<file path="config.mk">
export PLATFORM = ihp-sg13g2
export DESIGN_NAME = output_port_scheduler_flat
export DESIGN_NICKNAME = d
export VERILOG_FILES = /design/src/rtl/output_port_scheduler_if.sv /design/src/rtl/output_port_scheduler.sv /design/src/flat_wrapper.sv
export SDC_FILE = /design/constraint.sdc
export NUM_CORES = 1
export LEC_CHECK = 0
export ABC_AREA = 1
export BUFFER_PORTS_ARGS = -buffer_cell sg13g2_buf_2
export CELL_PAD_IN_SITES_DETAIL_PLACEMENT = 0
export CELL_PAD_IN_SITES_GLOBAL_PLACEMENT = 2
export CORE_MARGIN = 35
export CORE_UTILIZATION = 35
export CTS_CLUSTER_DIAMETER = 60
export DETAILED_ROUTE_END_ITERATION = 7
export GPL_TIMING_DRIVEN = 0
export HOLD_SLACK_MARGIN = 0.12
export PLACE_DENSITY = 0.81
export SYNTH_ARGS = -nofsm -noshare
export SYNTH_HDL_FRONTEND = slang
export SYNTH_SLANG_ARGS = --single-unit
</file>
<file path="constraint.sdc">
create_clock -name clk -period 3.4 [get_ports clk]
set_clock_uncertainty 0.2 [all_clocks]
set_input_delay 0.51 -clock clk [delete_from_list [all_inputs] [get_ports clk]]
set_output_delay 0.51 -clock clk [all_outputs]
set_load 0.005 [all_outputs]
</file>
<file path="src/rtl/output_port_scheduler_if.sv">
// Crossbar request/grant bundle between input-port requesters and the output-port scheduler.
interface output_port_scheduler_if #(
  parameter int NUM_REQ = 5,
  parameter int NUM_VC  = 4
);
  localparam int VC_W = (NUM_VC > 1) ? $clog2(NUM_VC) : 1;

  logic [NUM_REQ-1:0]      req;
  logic [VC_W*NUM_REQ-1:0] req_vc;
  logic [NUM_REQ-1:0]      req_head;
  logic [NUM_REQ-1:0]      req_tail;
  logic [NUM_VC-1:0]       credit_in;
  logic [NUM_REQ-1:0]      gnt;
  logic [VC_W-1:0]         gnt_vc;
  logic [NUM_VC-1:0]       vc_avail;
  logic                    credit_err;

  modport master (
    output req, req_vc, req_head, req_tail, credit_in,
    input  gnt, gnt_vc, vc_avail, credit_err
  );

  modport slave (
    input  req, req_vc, req_head, req_tail, credit_in,
    output gnt, gnt_vc, vc_avail, credit_err
  );
endinterface

</file>
<file path="src/rtl/output_port_scheduler.sv">
// Output-port scheduler: per-VC credit/ownership tracking plus round-robin crossbar grant.
// Optional macro OSCHED_CREDIT_LOOKAHEAD_EN lets a same-cycle credit return satisfy a zero-credit VC.

module osched_vc #(
  parameter int CREDITS = 4,
  parameter int IDX_W   = 3,
  parameter int CW      = $clog2(CREDITS + 1)
) (
  input  logic             clk,
  input  logic             rstn,
  input  logic             take,
  input  logic             take_head,
  input  logic             take_tail,
  input  logic [IDX_W-1:0] take_idx,
  input  logic             ret,
  output logic [CW-1:0]    credit_q,
  output logic             avail_q,
  output logic [IDX_W-1:0] owner_q,
  output logic             ovf
);
  logic [CW-1:0]    credit_d;
  logic             avail_d;
  logic [IDX_W-1:0] owner_d;

  always_comb begin
    credit_d = credit_q;
    avail_d  = avail_q;
    owner_d  = owner_q;
    ovf      = 1'b0;
    if (take && !ret) begin
      credit_d = credit_q - CW'(1);
    end else if (ret && !take) begin
      // A return into a full buffer is dropped and flagged.
      if (credit_q == CW'(CREDITS)) ovf = 1'b1;
      else                          credit_d = credit_q + CW'(1);
    end
    if (take && take_head && !take_tail) begin
      avail_d = 1'b0;
      owner_d = take_idx;
    end else if (take && take_tail && !take_head) begin
      avail_d = 1'b1;
    end
  end

  always_ff @(posedge clk) begin
    if (!rstn) begin
      credit_q <= CW'(CREDITS);
      avail_q  <= 1'b1;
      owner_q  <= '0;
    end else begin
      credit_q <= credit_d;
      avail_q  <= avail_d;
      owner_q  <= owner_d;
    end
  end
endmodule

module output_port_scheduler #(
  parameter int NUM_REQ = 5,
  parameter int NUM_VC  = 4,
  parameter int CREDITS = 4
) (
  input logic                   clk,
  input logic                   rstn,
  output_port_scheduler_if.slave bus
);
  localparam int VC_W  = (NUM_VC > 1) ? $clog2(NUM_VC) : 1;
  localparam int IDX_W = (NUM_REQ > 1) ? $clog2(NUM_REQ) : 1;
  localparam int CW    = $clog2(CREDITS + 1);

  logic [NUM_REQ-1:0][VC_W-1:0] rvc;
  logic [NUM_VC-1:0][CW-1:0]    credit_q;
  logic [NUM_VC-1:0][IDX_W-1:0] owner_q;
  logic [NUM_VC-1:0]            avail_q, has_credit, vc_take, ovf;
  logic [NUM_REQ-1:0]           elig, gnt;
  logic [IDX_W-1:0]             ptr_q, ptr_d, win;
  logic [VC_W-1:0]              gnt_vc;
  logic                         found, credit_err_q, credit_err_d;
  int                           rr_idx;

  assign rvc = bus.req_vc;

  always_comb begin
    for (int v = 0; v < NUM_VC; v++) begin
`ifdef OSCHED_CREDIT_LOOKAHEAD_EN
      has_credit[v] = (credit_q[v] != '0) || bus.credit_in[v];
`else
      has_credit[v] = (credit_q[v] != '0);
`endif
    end
  end

  // Heads need a free VC; body/tail flits may only follow on the VC their packet owns.
  always_comb begin
    for (int i = 0; i < NUM_REQ; i++) begin
      elig[i] = rstn && bus.req[i] && has_credit[rvc[i]] &&
                (bus.req_head[i] ? avail_q[rvc[i]]
                                 : (!avail_q[rvc[i]] && owner_q[rvc[i]] == IDX_W'(i)));
    end
  end

  always_comb begin
    found  = 1'b0;
    win    = '0;
    rr_idx = 0;
    for (int k = 0; k < NUM_REQ; k++) begin
      rr_idx = int'(ptr_q) + k;
      if (rr_idx >= NUM_REQ) rr_idx = rr_idx - NUM_REQ;
      if (!found && elig[rr_idx]) begin
        found = 1'b1;
        win   = IDX_W'(rr_idx);
      end
    end
    gnt     = '0;
    gnt_vc  = '0;
    vc_take = '0;
    ptr_d   = ptr_q;
    if (found) begin
      gnt[win]        = 1'b1;
      gnt_vc          = rvc[win];
      vc_take[gnt_vc] = 1'b1;
      ptr_d           = (win == IDX_W'(NUM_REQ - 1)) ? '0 : win + IDX_W'(1);
    end
  end

  for (genvar v = 0; v < NUM_VC; v++) begin : g_vc
    osched_vc #(.CREDITS(CREDITS), .IDX_W(IDX_W), .CW(CW)) u_vc (
      .clk       (clk),
      .rstn      (rstn),
      .take      (vc_take[v]),
      .take_head (bus.req_head[win]),
      .take_tail (bus.req_tail[win]),
      .take_idx  (win),
      .ret       (bus.credit_in[v]),
      .credit_q  (credit_q[v]),
      .avail_q   (avail_q[v]),
      .owner_q   (owner_q[v]),
      .ovf       (ovf[v])
    );
  end

  assign credit_err_d = credit_err_q | (|ovf);

  always_ff @(posedge clk) begin
    if (!rstn) begin
      ptr_q        <= '0;
      credit_err_q <= 1'b0;
    end else begin
      ptr_q        <= ptr_d;
      credit_err_q <= credit_err_d;
    end
  end

  assign bus.gnt        = gnt;
  assign bus.gnt_vc     = gnt_vc;
  assign bus.vc_avail   = avail_q;
  assign bus.credit_err = credit_err_q;
endmodule

</file>
<file path="src/flat_wrapper.sv">
// flat-port wrapper written by rule: the top's interface ports become plain ports
module output_port_scheduler_flat 
#(
  parameter int NUM_REQ = 5,
  parameter int NUM_VC  = 4,
  parameter int CREDITS = 4
)
  (clk, rstn, bus_req, bus_req_vc, bus_req_head, bus_req_tail, bus_credit_in, bus_gnt, bus_gnt_vc, bus_vc_avail, bus_credit_err);
  output_port_scheduler_if #(.NUM_REQ(NUM_REQ), .NUM_VC(NUM_VC)) bus_i ();
  input logic clk;
  input logic rstn;
  input wire logic [$bits(bus_i.req)-1:0] bus_req;
  input wire logic [$bits(bus_i.req_vc)-1:0] bus_req_vc;
  input wire logic [$bits(bus_i.req_head)-1:0] bus_req_head;
  input wire logic [$bits(bus_i.req_tail)-1:0] bus_req_tail;
  input wire logic [$bits(bus_i.credit_in)-1:0] bus_credit_in;
  output wire logic [$bits(bus_i.gnt)-1:0] bus_gnt;
  output wire logic [$bits(bus_i.gnt_vc)-1:0] bus_gnt_vc;
  output wire logic [$bits(bus_i.vc_avail)-1:0] bus_vc_avail;
  output wire logic [$bits(bus_i.credit_err)-1:0] bus_credit_err;
  assign bus_i.req = bus_req;
  assign bus_i.req_vc = bus_req_vc;
  assign bus_i.req_head = bus_req_head;
  assign bus_i.req_tail = bus_req_tail;
  assign bus_i.credit_in = bus_credit_in;
  assign bus_gnt = bus_i.gnt;
  assign bus_gnt_vc = bus_i.gnt_vc;
  assign bus_vc_avail = bus_i.vc_avail;
  assign bus_credit_err = bus_i.credit_err;
  output_port_scheduler #(.NUM_REQ(NUM_REQ), .NUM_VC(NUM_VC), .CREDITS(CREDITS)) u_core (.clk(clk), .rstn(rstn), .bus(bus_i));
endmodule
</file>
# Word-level counts from Yosys, hierarchy flattened
# Cells that the tools add are included.
# totals
ff_bits,32
wordCells,263
# op_classes
n_reduce_logical,87
mux,111
bitwise,1
n_lt_le_gt_ge,19
n_eq_ne,13
addsub,18
# ops
operator,n
32-bit by 5-bit less-than comparator with 1-bit output (second input constant),5
32-bit 2-to-1 mux,5
32-bit by 4-bit greater-or-equal comparator with 1-bit output (second input constant),4
32-bit by 4-bit subtractor with 32-bit output (second input constant),4
3-bit 2-to-1 mux,23
1-bit 2-to-1 mux,54
1-bit logical AND,50
3-bit binary-select mux with 2-bit select,5
1-bit binary-select mux with 3-bit select,7
1-bit binary-select mux with 2-bit select,10
1-bit logical NOT,19
3-bit equality test (second input constant),6
2-bit by 3-bit less-than comparator with 1-bit output (second input constant),6
2-bit nonzero test,8
3-bit by 1-bit adder with 3-bit output (second input constant),5
3-bit nonzero test,4
3-bit by 1-bit subtractor with 3-bit output (second input constant),4
3-bit by 2-bit adder with 4-bit output (second input constant),2
2-bit inequality test (second input constant),4
2-bit AND reduction,4
2-bit binary-select mux with 3-bit select,1
3-bit by 2-bit equality test with 1-bit output (second input constant),2
5-bit 2-to-1 mux,1
3-bit by 1-bit adder with 4-bit output (second input constant),1
other kinds (14),15

# Longest topological paths before layout
# Gate-level depths: netlist of run 1.
# logic_depth
word_depth,35
mapped_depth,31
mapped_depth_nobuf,31

# Cells and area by module
# From an unflattened synthesis of run 1, not the netlist that was laid out.
# unflattened
cells_unflattened,577
hier_area_um2,6041.8
# by_module_without_submodules
mod,seq_area_each_um2,instances,area_each_um2,cells_each
output_port_scheduler,196.0,1,3247.7,377
osched_vc,342.9,4,698.5,50

# Worst setup path after synthesis of run 1
# Ideal clock, no wire load.
# synth_timing
path_kind,input -> register
start,in bus_req_vc[0]
end,reg u_core.g_vc[2].u_vc.owner_q[1]
setup_time_ps,123
arrival_time_ps,2441
cell_stages,27
path_buffers,2
path_slack_ps,636
cell_sequence,inv_1 > nand2_1 > nor2_1 > nand2_1 > nand3_1 > nand3_1 > nand2_2 > nand3_1 > nand2_1 > nor2b_1 > o21ai_1 > nor3_1 > nor2_2 > nand2_2 > nor2_2 > nand2_2 > inv_2 > nand2_1 > o21ai_1 > nor2_1 > nor2b_1 > and2_1 > buf_2 > nand2b_1 > buf_4 > o21ai_1 > a21oi_1
# synth_between
elab_chain_cells,31
word_cells_on_any_way,60
classes_between,2 x order compare; 41 x mux; 17 x reduce/logical
# synth_lines
element,line_no,text
from (decl),flat_wrapper.sv:13,input wire logic [$bits(bus_i.req_vc)-1:0] bus_req_vc;
3-bit binary-select mux with 2-bit select or 1-bit binary-select mux with 2-bit select (tied branches),"output_port_scheduler.sv:98, output_port_scheduler.sv:97",
3-bit 2-to-1 mux (implied by the code) or 1-bit 2-to-1 mux (tied branches),"output_port_scheduler.sv:98, output_port_scheduler.sv:97",
3-bit logical NOT or 1-bit logical NOT (tied branches),output_port_scheduler.sv:98,: (!avail_q[rvc[i]] && owner_q[rvc[i]] == IDX_W'(i)));
1-bit logical AND,output_port_scheduler.sv:98,
1-bit 2-to-1 mux,output_port_scheduler.sv:97,(bus.req_head[i] ? avail_q[rvc[i]]
1-bit logical AND,output_port_scheduler.sv:96,elig[i] = rstn && bus.req[i] && has_credit[rvc[i]] &&
1-bit binary-select mux with 3-bit select,output_port_scheduler.sv:109,if (!found && elig[rr_idx]) begin
1-bit 2-to-1 mux (implied by the code) (2 in series),output_port_scheduler.sv:109,
[... 13 more ...],--,
2-bit binary-select mux with 3-bit select,output_port_scheduler.sv:120,gnt_vc = rvc[win];
2-bit 2-to-1 mux (implied by the code),output_port_scheduler.sv:120,
2-bit by 3-bit less-than comparator with 1-bit output (implied by the code) or 2-bit by 1-bit greater-or-equal comparator with 1-bit output (tied branches),output_port_scheduler.sv:121,vc_take[gnt_vc] = 1'b1;
1-bit logical AND (implied by the code),output_port_scheduler.sv:121,
1-bit 2-to-1 mux (implied by the code),output_port_scheduler.sv:121,
1-bit demux with 2-bit select,output_port_scheduler.sv:121,
4-bit 2-to-1 mux,output_port_scheduler.sv:118,if (found) begin
1-bit logical AND (2 in series),output_port_scheduler.sv:37,if (take && take_head && !take_tail) begin
to (signal assigned),output_port_scheduler.sv:53,owner_q <= owner_d;
to (decl),output_port_scheduler.sv:18,"output logic [IDX_W-1:0] owner_q,"
# Several ways; a longest one is shown, not always the timed one. The select of a mux whose other input is x is not followed.
# A chain may end at the register's enable or synchronous reset.

# Final worst setup path of run 1
# layout_timing
start,in bus_req_head[0]
end,reg u_core.ptr_q[2]
# layout_between
elab_chain_cells,20
word_cells_on_any_way,38
classes_between,1 x add/sub; 1 x eq/ne; 27 x mux; 9 x reduce/logical
# layout_lines
element,line_no,text
from (decl),flat_wrapper.sv:14,input wire logic [$bits(bus_i.req_head)-1:0] bus_req_head;
1-bit 2-to-1 mux *,output_port_scheduler.sv:97,
1-bit logical AND *,output_port_scheduler.sv:96,
1-bit binary-select mux with 3-bit select,output_port_scheduler.sv:109,
1-bit 2-to-1 mux (implied by the code) (2 in series),output_port_scheduler.sv:109,
1-bit 2-to-1 mux,output_port_scheduler.sv:109,
1-bit logical NOT,output_port_scheduler.sv:109,
1-bit logical AND,output_port_scheduler.sv:109,
1-bit 2-to-1 mux,output_port_scheduler.sv:109,
[... 3 more ...],--,
1-bit logical NOT,output_port_scheduler.sv:109,
1-bit logical AND,output_port_scheduler.sv:109,
1-bit 2-to-1 mux,output_port_scheduler.sv:109,
1-bit logical NOT,output_port_scheduler.sv:109,
1-bit logical AND,output_port_scheduler.sv:109,
3-bit 2-to-1 mux,output_port_scheduler.sv:109,
3-bit by 1-bit adder with 3-bit output or 3-bit equality test (tied branches),output_port_scheduler.sv:122,ptr_d = (win == IDX_W'(NUM_REQ - 1)) ? '0 : win + IDX_W'(1);
3-bit 2-to-1 mux,output_port_scheduler.sv:122,
to (signal assigned),output_port_scheduler.sv:149,ptr_q <= ptr_d;
to (decl),output_port_scheduler.sv:76,"logic [IDX_W-1:0] ptr_q, ptr_d, win;"
# Every way passes the cells marked *; elsewhere a longest branch is shown, timed or not. The select of a mux whose other input is x is not followed.

==> results.md, run 1 <==
Critical path:
- The critical path is of the input pin to register type.
- Along the worst path, the maximum fanout reaches 8.
- The startpoint type of the worst setup path is an input pin.
- Among the stages of the critical path, the cell type that occurs most often is sg13g2_buf_1.
- The worst setup path endpoint is u_core.ptr_q[2]$_SDFFE_PN0P_.
- The endpoint required time on the critical path is about 3.3 ns.
- The worst setup slack for register-to-register paths is roughly 0.15 ns.
- The worst register-to-register path begins at u_core.g_vc[1].u_vc.avail_q$_SDFFE_PN1P_.
- The worst setup path startpoint is bus_req_head[0].
- For this run, the slowest stage of the critical path takes 0.12 ns.
- The largest individual stage delay along the critical path comes from the cell sg13g2_nor3_2.
- The cell depth of the worst flop-to-flop path is 36.
- The terminus of the critical flop-to-flop path is u_core.ptr_q[2]$_SDFFE_PN0P_.
- STA classifies the critical path endpoint as a register.
- The arrival time reported for the critical path endpoint is around 3.2 ns.

CTS:
- The CTS tree is done.
- The root cell of the clock tree is sg13g2_buf_4.
- The number of CTS-inserted buffers is 9.
- The maximum clock path buffer count is 2.
- The H-tree was split into 3 levels.
- The clock latency on the worst-skew pair is approximately 0.23 ns.
- Clock-pin slew was measured on the worst setup and hold paths at ~0.040 ns.
- The clock sink count is 32.

Timing:
- After routing, the total negative slack on setup checks comes to 0 ns.
- The worst slew margin relative to its limit is 0.8914.
- The transition time of the tightest slew-check pin is ~0.27 ns.
- The maximum clock frequency is roughly 300 MHz.
- The final number of hold-violating endpoints came to 0.
- The max-fanout violation count is 0.
- The worst path in the final design needs a cycle of roughly 3.3 ns, including I/O delays and setup.
- The setup violation total in the final timing report is 0.
- In the finished design, the share of the clock period the worst path needs comes to 0.9751.
- The number of pins with negative max-slew slack in the final report came to 0.

Die:
- The die height is about 200 µm.
- The die footprint is around 40,000 µm².
- Row generation in the floorplan step produced 33 rows.
- The standard cell core area is between 15,000 and 20,000 µm².
- The tap cell count is 0.
- The count of boundary I/O pins is between 40 and 50.
- The chip width is approximately 200 µm.
- The effective utilization at floorplan is 0.3649.

Synthesis:
- The count of state elements after synthesis is 32.
- The most frequently used flop master after synthesis is sg13g2_dfrbpq_1.
- The average footprint of a synthesized cell is between 10 and 15 µm².
- The cell area that synthesis handed to floorplanning was about 5900 µm².
- Of all cell types, the one taking the most synthesized area is sg13g2_dfrbpq_1.
- After technology mapping, the gate count stands at around 550.
- The share of synthesized area in the top cell type comes to 0.2658.
- Yosys attributes the largest share of cell area to sg13g2_dfrbpq_1, sg13g2_nand2_1, sg13g2_nor2_1, sg13g2_nand3_1, sg13g2_o21ai_1.
- The sequential area share after synthesis is 0.2658.
- For this run, the number of Yosys warnings is 1.
- Synthesis instantiated 31 different standard cells from the library.

Cells and area:
- Compared with the post-synthesis result, the final layout area differs by 27.65%.
- The layout net count is 745.
- In the final layout, the share of cells above drive strength 1 is 0.2331.
- The filler cell count is roughly 1,100.
- The number of standard cells in the layout, taps in and fillers out is slightly above 700.
- The antenna diode count is 0.

Flow run:
- Across the run, the number of max-cap violations was 0.

Global route:
- The number of antenna violations at the first check in global routing is 0.
- Entering global routing, the biggest net connects 9 pins.
- The first global-routing pass estimated between 20 and 25 mm of wire.
- Across every metal layer, demand over resource in global routing totals 0.05358.
- The via count of the first global-routing pass is 3,645.
- The sum of overflow across all layers after global routing is 0.

Detailed routing:
- The remaining antenna violation count is 0.
- After detailed routing, the number of vias per cell comes to approximately 5.5.
- The detailed-route wire length is 16.75 mm.
- The routed wirelength normalized by instance count is 23.52 µm.
- The first detailed-routing pass ran for 4 iterations.
- The residual DRC count is 0.
- The total vias in the final route is between 3,000 and 4,000.
- The starting DRC count in detailed routing is between 200 and 250.

Worst hold path:
- The startpoint identified for the worst hold timing path is u_core.g_vc[3].u_vc.owner_q[0]$_SDFFE_PN0P_.
- The path type of the worst min-delay path is register to register.

Placed design:
- The number of input and output port buffers inserted is a little over 40.
- The congestion estimate from routability-driven global placement came to 0.5012.
- Once placement completed, the tool counted placed cells totaling ~630.
- The final HPWL from detailed placement is between 10 and 15 mm.

Run status:
- The run finished with clean final reports.
## cells in the mapped netlist (9+ instances only)
| cell type | count |
|---|---|
| sg13g2_nand2_2 | 20 |
| sg13g2_a21oi_1 | 45 |
| sg13g2_inv_1 | 66 |
| sg13g2_nor2_2 | 16 |
| sg13g2_nor2_1 | 69 |
| sg13g2_nand2b_1 | 9 |
| sg13g2_dfrbpq_1 | 32 |
| sg13g2_nand2_1 | 115 |
| sg13g2_nor2b_1 | 9 |
| sg13g2_nand3_1 | 55 |
| sg13g2_inv_2 | 14 |
| sg13g2_o21ai_1 | 47 |
## worst max-delay path, delay by kind of cell
kind	cells	cell delay [ns]
AOI/OAI and AO/OA	2	0.17
buffers and inverters	22	1.63
and+or+nand+nor	12	0.86
## repair_timing
item                       in CTS  in global routing
resized for setup              10                 40
setup endpoints to repair      24                 32
pin swaps                       5                 37
setup buffers                   7                 67
cloned                          0                  0
hold buffers                    0                  0
## registers in the layout (all words and copies together) (netlist names)
signal and count:
u_core.g_vc.u_vc.owner_q 12, u_core.g_vc.u_vc.avail_q 4, u_core.bus.credit_err 1, u_core.ptr_q 3
u_core.g_vc.u_vc.credit_q 12
## placed cells by master, fill, tap and decap left out, types with 2 or more instances in the layout
cell type        instances
sg13g2_inv_2            15
sg13g2_xnor2_1           2
sg13g2_buf_4            16
sg13g2_o21ai_1          47
sg13g2_nor2_1           61
sg13g2_buf_2            43
sg13g2_nand2b_1          9
sg13g2_nor3_1            5
sg13g2_tiehi            32
sg13g2_a21oi_2           3
sg13g2_nand4_1           3
sg13g2_dfrbpq_1         29
sg13g2_nand3_1          55
sg13g2_inv_1            60
sg13g2_nand2_1         106
sg13g2_nand3b_1          8
sg13g2_buf_1            74
sg13g2_dfrbpq_2          3
sg13g2_inv_4             7
sg13g2_nand2b_2          3
sg13g2_buf_8            11
sg13g2_nor2b_2           3
sg13g2_nor2_2           24
sg13g2_nor3_2            7
sg13g2_nand2_2          29
sg13g2_a21oi_1          42
sg13g2_nor2b_1           8
## how the worst min path moves through the flow
| stage | end | slack, ns | depth (start not counted) |
|---|---|---|---|
| finish | u_core.g_vc[3].u_vc.owner_q[0]$_SDFFE_PN0P_ | 0.12 | 2 |
| global route | u_core.g_vc[3].u_vc.owner_q[0]$_SDFFE_PN0P_ | 0.14 | 2 |
| CTS | u_core.g_vc[0].u_vc.owner_q[2]$_SDFFE_PN0P_ | 0.12 | 2 |
| detailed placement | u_core.g_vc[0].u_vc.owner_q[2]$_SDFFE_PN0P_ | 0.11 | 2 |
| global placement | u_core.g_vc[1].u_vc.owner_q[2]$_SDFFE_PN0P_ | 0.11 | 2 |
| floorplan | u_core.g_vc[2].u_vc.owner_q[2]$_SDFFE_PN0P_ | 0.09 | 2 |
## through the flow
step / setup WS (ns) / utilization / hold slack, ns / cell area (µm²)
2_1_floorplan: 0.6360 / - / 0.08687 / 6124
3_3_place_gp: -0.1552 / 0.4018 / 0.1071 / 6496
3_5_place_dp: -0.3130 / 0.4040 / 0.1114 / 6532
4_1_cts: 0.0004889 / 0.4193 / 0.1221 / 6779
5_1_grt: -0.09725 / 0.4658 / 0.1399 / 7530
6_report: 0.08464 / 0.4658 / 0.1217 / 7530
## area by class of cell
class / instances / area, µm² / area share
Inverter: 83 / 529.8 / 0.07036
Tie cell: 32 / 232.2 / 0.03084
Multi-Input combinational cell: 421 / 3776 / 0.5014
Sequential cell: 32 / 1573 / 0.2089
Clock buffer: 9 / 130.6 / 0.01735
Timing Repair Buffer: 120 / 1103 / 0.1465
Buffer: 15 / 185.1 / 0.02458
## kinds of logic after synthesis
| group | count (synthesis) | share of synthesized area |
|---|---|---|
| AOI/OAI and AO/OA | 93 | 0.1433 |
| DFF | 32 | 0.2658 |
| xor gates and xnor gates | 3 | 0.007382 |
| and+or+nand+nor | 325 | 0.4712 |
| buffers and inverters | 98 | 0.1110 |
| other | 1 | 0.001230 |
## metal layers
metal | track usage | routed length, µm | part of all wire
Metal5 | 0 | 0 | 0
Metal2 | 0.1248 | 8487 | 0.51
Metal4 | 0 | 639 | 0.038
Metal3 | 0.09258 | 7619 | 0.46
Power of run 1 is not shown: default switching activity piles up to over one toggle a cycle in this logic, so the estimate is an artifact.
==> run 2, diff against run 1 <==
--- a/config.mk
+++ b/config.mk
@@ -12,5 +12,5 @@
 export CORE_MARGIN = 35
 export CORE_UTILIZATION = 35
-export CTS_CLUSTER_DIAMETER = 60
+export CTS_CLUSTER_DIAMETER = 40
 export DETAILED_ROUTE_END_ITERATION = 7
 export GPL_TIMING_DRIVEN = 0
==> constraint.sdc (replaced) <==
create_clock -name clk -period 3.4 [get_ports clk]
set_clock_uncertainty 0.2 [all_clocks]
set_input_delay 0.17 -clock clk [delete_from_list [all_inputs] [get_ports clk]]
set_output_delay 0.17 -clock clk [all_outputs]
set_load 0.005 [all_outputs]
==> results.md, run 2 (same netlist as run 1, synthesis figures left out) <==
CTS:
- The clock sink count is 32 (unchanged).
- The post-CTS clock slew at the launch and capture registers of the worst setup and hold paths came to 0.04 ns (about the same).
- TritonCTS built the clock tree.
- The clock latency on the worst-skew pair is 0.23 ns (about the same).
- The number of CTS-inserted buffers is 9 (unchanged).
- The maximum clock path buffer count is 2 (unchanged).
- The root cell of the clock tree is sg13g2_buf_4.
- The number of H-tree branching levels is 3 (unchanged).

Global route:
- The maximum number of pins on one net before global-route repair is 9 (unchanged).
- The number of antenna violations at the first check in global routing is 0 (unchanged).
- The sum of overflow across all layers after global routing is 0 (unchanged).
- The via count of the first global-routing pass came to 3,636 (-0.25%).
- The first-pass GRT wire length was 23.81 mm (-0.96%).
- The global-route usage over all layers is 0.05310 (-0.0004882).

Cells and area:
- Compared with the post-synthesis result, the final layout area differs by 18.21%.
- The most common cell after layout, fill and taps aside is sg13g2_nand2_1.
- The largest registers in the layout are u_core.g_vc.u_vc.credit_q x12, u_core.g_vc.u_vc.owner_q x12, u_core.g_vc.u_vc.avail_q x4.
- The layout net count is 692 (-7.1%).
- The share of post-route cells with drive strength above 1 was 0.1988 (-0.03436).
- The sequential cell area in the final layout is 1569 µm² (-0.23%).
- The library cells used most frequently in the layout, excluding fill and tap cells, are sg13g2_nand2_1, sg13g2_nor2_1, sg13g2_inv_1.
- The filler cell count is 1,107 (+0.18%).
- The multi-input gate area in the final layout is 3680 µm² (-2.5%).
- The antenna diode count is 0 (unchanged).

Die:
- The number of rows created at floorplan came to 33 (unchanged).
- The standard cell core area is 16,170 µm² (unchanged).
- The effective utilization at floorplan is 0.3649 (unchanged).
- The count of boundary I/O pins is 43 (unchanged).
- The die height is 199.8 µm (unchanged).
- The chip width is 199.8 µm (unchanged).
- The die footprint is 39,930 µm² (unchanged).
- The tap cell count is 0 (unchanged).

Detailed routing:
- The total vias in the final route is 3,627 (-7.1%).
- The detail-routed via count per cell is 5.504 (+0.38%).
- The residual DRC count is 0 (unchanged).
- The detailed-route wire length is 15.94 mm (-4.8%).
- The starting DRC count in detailed routing is 161 (-25%).
- The routed wirelength normalized by instance count is 24.19 µm (+2.8%).
- The remaining antenna violation count is 0 (unchanged).
- The first-pass iteration count of the detailed router came to 5 (+1).

Flow run:
- The total of max-cap violations is 0 (unchanged).

Timing:
- The maximum clock frequency is 324.1 MHz (+7.5%).
- The final number of hold-violating endpoints came to 0 (unchanged).
- The transition time of the tightest slew-check pin was 0.2704 ns (-0.001837 ns).
- The number of pins with negative max-slew slack in the final report came to 0 (unchanged).
- The max-fanout violation count is 0 (unchanged).
- The setup violation total in the final timing report is 0 (unchanged).
- The minimum clock period came to 3.085 ns (-0.2303 ns).
- The final critical-path share of the clock period is 0.9074 (-0.06774).
- The worst-case hold slack is 0.1191 ns (-0.002528 ns).
- The worst slew margin relative to its limit is 0.8922 (about the same).

Critical path:
- In this run the critical register-to-register path is launched from u_core.g_vc[0].u_vc.credit_q[0]$_SDFFE_PN0P_.
- The critical path's top delay family is simple AND/OR/NAND/NOR gates.
- The critical path in this run is classified as register to register.
- The worst setup path is launched from a register.
- The library cell contributing the largest single delay on the critical path is sg13g2_dfrbpq_1.
- The endpoint required time on the critical path was 3.31 ns (+0.02 ns).
- The worst setup path startpoint is u_core.g_vc[0].u_vc.credit_q[0]$_SDFFE_PN0P_.
- STA classifies the critical path endpoint as a register.
- The number of buffers and inverters on the critical path came to 6 (-73%).
- The cell with the most instances on the worst path is sg13g2_nand2_2.
- The worst-path maximum fanout is 8 (unchanged).
- The arrival time reported for the critical path endpoint is 3.00 ns (-0.20 ns).
- The delay of the slowest cell on the worst path is 0.21 ns (+0.09 ns).

Placed design:
- The final HPWL from detailed placement is 13.03 mm (unchanged).
- The global placer's final weighted congestion came to 0.5012 (unchanged).
- The number of input and output port buffers inserted was 41 (unchanged).

Worst hold path:
- The path type of the worst min-delay path is register to register.
- In this run the most critical hold path is launched from u_core.g_vc[3].u_vc.owner_q[0]$_SDFFE_PN0P_.

Run status:
- The flow ran to the end, and the final reports show no timing, DRC or antenna violations.
-- run 2: changes by cell type in the layout (fill, tap and decap cells not counted), moves of 5 or more --
cell | previous run | this run
sg13g2_buf_1 | 74 | 22
sg13g2_nor2_1 | 61 | 69
sg13g2_nor2_2 | 24 | 16
sg13g2_nand2_1 | 106 | 113
sg13g2_nand2_2 | 29 | 22
sg13g2_inv_1 | 60 | 66
sg13g2_dlygate4sd3_1 | 0 | 5
-- run 2: metrics by stage --
stage	utilization	std cells	setup WS (ns)	instance area, µm²	TNS (ns)
2_1_floorplan	-	583	0.8813	6124	0
3_3_place_gp	0.4018	624	0.1398	6496	0
3_5_place_dp	0.4040	629	0.02286	6532	0
4_1_cts	0.4173	643	0.1016	6746	0
5_1_grt	0.4313	659	-0.01364	6973	-0.01525
6_report	0.4313	659	0.3150	6973	0
-- run 2: layout make-up --
| cell class | count | area share |
|---|---|---|
| Buffer | 15 | 0.02316 |
| Timing Repair Buffer | 67 | 0.1007 |
| Tie cell | 32 | 0.03331 |
| Sequential cell | 32 | 0.2251 |
| Clock buffer | 9 | 0.01874 |
| Inverter | 83 | 0.07130 |
| Multi-Input combinational cell | 421 | 0.5277 |
-- run 2: timing repair --
item,CTS,global route
setup buffers,0,16
endpoints found under the hold margin,14,0
hold buffers,5,0
gates resized for setup,1,6
setup endpoints to repair,2,31
pin swaps,0,11
-- run 2: routing by layer --
layer	track usage	up-vias	wire (µm)
Metal1	-	1964	-
Metal2	0.1222	1618	8096
Metal3	0.09293	45	7544
Metal4	0	0	299
Metal5	0	-	0
-- run 2: worst reg2reg max path, delay by kind of cell, from the launching register on --
| kind | cells | stage delay (ns) |
|---|---|---|
| simple gates | 17 | 1.58 |
| buf+inv | 6 | 0.64 |
| compound gates | 5 | 0.34 |
| flops | 1 | 0.21 |
-- run 2: worst paths after layout --
path / cells after the start / end / slack (ns)
worst max register to register: 28 / u_core.g_vc[2].u_vc.owner_q[1]$_SDFFE_PN0P_ / 0.31
worst min register to register: 2 / u_core.g_vc[3].u_vc.owner_q[0]$_SDFFE_PN0P_ / 0.12
worst min-delay path: 2 / u_core.g_vc[3].u_vc.owner_q[0]$_SDFFE_PN0P_ / 0.12
worst max-delay path: 28 / u_core.g_vc[2].u_vc.owner_q[1]$_SDFFE_PN0P_ / 0.31
Power of run 2 is left out for the same reason.
==> run 3, diff against run 2 <==
- PLACE_DENSITY: 0.81 -> 0.82
- SYNTH_HIERARCHICAL: default -> 1
==> results.md, run 3 <==
Cells and area:
- The layout net count is 723 (+4.5%).
- The share of post-route cells with drive strength above 1 is 0.2043 (+0.005562).
- The filler cell count is 1,162 (+5.0%).
- The final cell utilization of the core is 0.4252 (-0.006081).
- The largest registers in the layout are u_core/g_vc.u_vc/credit_q x12, u_core/g_vc.u_vc/owner_q x12, u_core/g_vc.u_vc/avail_q x4.
- The antenna diode count is 0 (unchanged).
- Leaving out fill and tap cells, the most frequent cells in the layout are sg13g2_nand2_1, sg13g2_inv_1, sg13g2_nor2_1.
- The most common cell after layout, fill and taps aside is sg13g2_nand2_1.
- Compared with the post-synthesis result, the final layout area differs by 18.53%.
- The number of standard cells in the layout, taps in and fillers out is 690 (+4.7%).

Global route:
- The first-pass GRT wire length is 24.11 mm (+1.3%).
- The via count of the first global-routing pass is 3,754 (+3.2%).
- The sum of overflow across all layers after global routing is 0 (unchanged).
- The number of antenna violations at the first check in global routing is 0 (unchanged).
- The maximum number of pins on one net before global-route repair was 9 (unchanged).
- The global-route usage over all layers came to 0.05262 (-0.0004728).

Die:
- The effective utilization at floorplan is 0.3588 (-0.006112).
- The die height is 201.4 µm (+0.78%).
- The standard cell core area is 16,840 µm² (+4.2%).
- The tap cell count is 0 (unchanged).
- The number of rows created at floorplan came to 34 (+3.0%).
- The count of boundary I/O pins is 43 (unchanged).
- The die footprint is 40,560 µm² (+1.6%).
- The chip width is 201.4 µm (+0.78%).

Power and ir drop:
- The clock network fraction of design power is 0.064.
- The analysis attributes to net switching a power of approximately 1.4 mW.
- Total power for the finished layout comes to between 2 and 3 mW.
- The logic gate share of total power is 0.707.
- Internal power comes to 1.561 mW.
- The analysis attributes to cell leakage a power of 619.4 nW.
- The maximum vdd drop is between 0.007 and 0.008 V.
- For this design the ratio of total power to cell area is 417.3 nW/µm².
- The switching part of the total power is 0.4774.
- Of the total power, registers draw 0.229.

Synthesis:
- The post-synthesis compound-gate area fraction is 0.1237 (-0.01963).
- The most repeated cell in the gate-level netlist after synthesis is sg13g2_nand2_1.
- The area fraction of the dominant cell type after synthesis is 0.2595 (-0.006302).
- The netlist area before placement is 6042 µm² (+2.4%).
- The number of library cell types mapped by synthesis is 26 (-16%).
- The most frequently used flop master after synthesis is sg13g2_dfrbpq_1.
- After synthesis, the cell types taking the most area are sg13g2_dfrbpq_1, sg13g2_nand2_1, sg13g2_nor2_1, sg13g2_nand3_1, sg13g2_inv_1.
- The share of the synthesized netlist area taken by xor and xnor gates is 0.009610 (+0.002227).
- Sorting the synthesized cells by how often they occur yields sg13g2_nand2_1, sg13g2_inv_1, sg13g2_nor2_1.
- The sequential area share after synthesis is 0.2595 (-0.006302).
- The simple-gate share of the synthesized area is 0.5102 (+0.03898).
- The biggest area contributor in the post-synthesis netlist is sg13g2_dfrbpq_1.
- The total of warnings raised by yosys is 8 (+7).
- The count of state elements after synthesis came to 32 (unchanged).
- The gate count after technology mapping is 577 (+4.5%).
- The fraction of synthesized area in multiplexers was 0 (unchanged).
- The average footprint of a synthesized cell is 10.47 µm² (-2.0%).
- The largest family of logic cells by synthesized area is simple AND/OR/NAND/NOR gates.

Detailed routing:
- The routed wirelength normalized by instance count is 23.08 µm (-4.6%).
- The residual DRC count is 0 (unchanged).
- The starting DRC count in detailed routing is 185 (+15%).
- The total vias in the final route came to 3,739 (+3.1%).
- The detailed-route wire length is 15.92 mm (-0.11%).
- The detail-routed via count per cell was 5.419 (-1.5%).
- The remaining antenna violation count is 0 (unchanged).
- The first-pass iteration count of the detailed router came to 4 (-1).

Timing:
- The worst slew margin relative to its limit was 0.9082 (+0.01602).
- The minimum clock period came to 3.104 ns (+0.01909 ns).
- The setup violation total in the final timing report is 0 (unchanged).
- The maximum clock frequency is 322.2 MHz (-0.61%).
- The transition time of the tightest slew-check pin was 0.2303 ns (-0.04017 ns).
- The final critical-path share of the clock period is 0.9130 (+0.005616).
- The final number of hold-violating endpoints is 0 (unchanged).
- The max-fanout violation count is 0 (unchanged).
- The number of pins with negative max-slew slack in the final report is 0 (unchanged).

Flow run:
- The total of max-cap violations is 0 (unchanged).

Placed design:
- The final HPWL from detailed placement came to 13.37 mm (+2.6%).
- The number of input and output port buffers inserted is 42 (+2.4%).
- The global placer's final weighted congestion was 0.5164 (+3.0%).
- The number of placed cells counting well taps was 653 (+3.8%).

Worst hold path:
- The path class of the tightest hold or removal check is register to register.
- The worst hold path depth is 2 (unchanged).
- The start point of the worst hold path is u_core/g_vc[0].u_vc/owner_q[0]$_SDFFE_PN0P_.
- The end point of the most critical hold path is u_core/g_vc[0].u_vc/owner_q[0]$_SDFFE_PN0P_.

CTS:
- The maximum clock path buffer count was 2 (unchanged).
- The post-CTS clock slew at the launch and capture registers of the worst setup and hold paths is 0.04 ns (about the same).
- The CTS tree is done.
- The number of H-tree branching levels was 3 (unchanged).
- The number of CTS-inserted buffers is 9 (unchanged).
- The clock latency on the worst-skew pair came to 0.22 ns (about the same).
- The clock sink count is 32 (unchanged).
- The tree is rooted in a sg13g2_buf_4.

Critical path:
- The arrival time reported for the critical path endpoint is 3.00 ns (about the same).
- The endpoint required time on the critical path was 3.29 ns (-0.02 ns).
- The worst setup slack for register-to-register paths was 0.30 ns (-0.02 ns).
- By startpoint and endpoint, the worst setup path is classified as register to register.
- The worst flop-to-flop path startpoint is u_core/g_vc[2].u_vc/avail_q$_SDFFE_PN1P_.
- The terminus of the critical flop-to-flop path is u_core/g_vc[0].u_vc/credit_q[2]$_SDFFE_PN1P_.
- The cell depth of the worst flop-to-flop path is 27 (-3.6%).
- The worst-path maximum fanout is 7 (-1).
- The startpoint type of the worst setup path is a register.
- STA classifies the critical path endpoint as a register.

Run status:
- The flow ran to the end, and the final reports show no timing, DRC or antenna violations.
==> run 3: changes by cell type in the layout (fill, tap and decap cells not counted), sizes merged, moves of 3 or more <==
cell    previous run  this run
inv               83        89
nand4              3         7
a21oi             45        48
nor2              85        94
nand2b            12         6
nand3             55        49
nor2b             11        14
o21ai             47        29
nand3b             8        12
nand2            135       165
==> run 3: critical path: stages (launching register included) <==
cell and delay (ns):
sg13g2_dfrbpq_1 0.29, sg13g2_inv_2 0.10, sg13g2_nand4_1 0.07, sg13g2_nand2_1 0.06, sg13g2_o21ai_1 0.17, sg13g2_nand2_2 0.09
sg13g2_nand2b_2 0.06, sg13g2_nand2_1 0.06, sg13g2_nand2_1 0.06, sg13g2_nand3_1 0.13, sg13g2_a21oi_2 0.18, sg13g2_nand3_1 0.18
sg13g2_nor3_1 0.14, sg13g2_nor2_2 0.10, sg13g2_buf_2 0.10, sg13g2_nand3_1 0.05, sg13g2_nand2_1 0.05, sg13g2_nor2_1 0.06
sg13g2_nand2_1 0.10, sg13g2_nand2_1 0.09, sg13g2_nor2b_2 0.20, sg13g2_inv_1 0.06, sg13g2_nor2_1 0.09, sg13g2_nand2_1 0.07
sg13g2_nand2_1 0.06, sg13g2_nand2_1 0.06, sg13g2_nand2_1 0.04, sg13g2_nand3_1 0.07
==> run 3: layer usage <==
metal   share of wire  track usage  wire length, µm  vias up
Metal1              -            -                -     2039
Metal5              0            0                0        -
Metal2           0.49       0.1186             7825     1648
Metal3           0.49      0.09411             7806       52
Metal4          0.018            0              291        0
==> run 3: how the worst max path moves through the flow <==
| stage | start | endpoint | slack [ns] |
|---|---|---|---|
| finish | u_core/g_vc[2].u_vc/avail_q$_SDFFE_PN1P_ | u_core/g_vc[0].u_vc/credit_q[2]$_SDFFE_PN1P_ | 0.30 |
| floorplan | u_core/g_vc[3].u_vc/credit_q[0]$_SDFFE_PN0P_ | u_core/g_vc[1].u_vc/credit_q[2]$_SDFFE_PN1P_ | 0.88 |
| global route | u_core/g_vc[2].u_vc/avail_q$_SDFFE_PN1P_ | u_core/g_vc[0].u_vc/credit_q[2]$_SDFFE_PN1P_ | -0.004 |
| global placement | bus_req_head[4] | u_core/g_vc[1].u_vc/owner_q[2]$_SDFFE_PN0P_ | -0.03 |
| detailed placement | rstn | u_core/g_vc[1].u_vc/owner_q[2]$_SDFFE_PN0P_ | -0.18 |
| CTS | u_core/g_vc[1].u_vc/avail_q$_SDFFE_PN1P_ | u_core/g_vc[1].u_vc/owner_q[2]$_SDFFE_PN0P_ | 0.03 |
==> run 3: power by group through the flow <==
| stage | clock network (mW) | logic [mW] | registers [mW] |
|---|---|---|---|
| finish | 0.190 | 2.11 | 0.685 |
| global route | 0.212 | 2.37 | 0.693 |
| CTS | 0.196 | 1.88 | 0.685 |
| detailed placement | 0 | 1.87 | 0.691 |
| global placement | 0 | 1.85 | 0.689 |
| floorplan | 0 | 1.33 | 0.675 |
==> run 3: what timing repair did <==
action,4_1_cts,5_1_grt
endpoints found under the hold margin,10,0
endpoints found under the setup margin,0,29
gates resized for setup,0,16
hold buffers,7,0
setup buffers,0,21
==> run 3: logic make-up after synthesis <==
family	Yosys count
other	5
AOI/OAI and AO/OA	80
and+or+nand+nor	361
DFF	32
buffers and inverters	95
xor gates and xnor gates	4
==> run 3: area by class of cell <==
cell class                 count  area, µm²  share of cell area
buffer                         6      43.55            0.006081
clock buffer                   9      130.6             0.01824
sequential                    32       1571              0.2194
tie                           32      232.2             0.03243
inverter                      89      508.0             0.07094
timing repair buffer          77      742.1              0.1036
multi-input combinational    445       3934              0.5493
==> run 3: through the flow <==
step	worst slack (ns)	area (µm²)	hold WS (ns)	TNS (ns)
2_1_floorplan	0.8766	6238	0.05470	0
3_3_place_gp	-0.02591	6619	0.08140	-0.1283
3_5_place_dp	-0.1795	6670	0.08079	-2.831
4_1_cts	0.02865	6915	0.1224	0
5_1_grt	-0.003903	7161	0.1434	-0.003903
6_report	0.2959	7161	0.1191	0
Note: power is estimated with default switching activity, not from simulation.
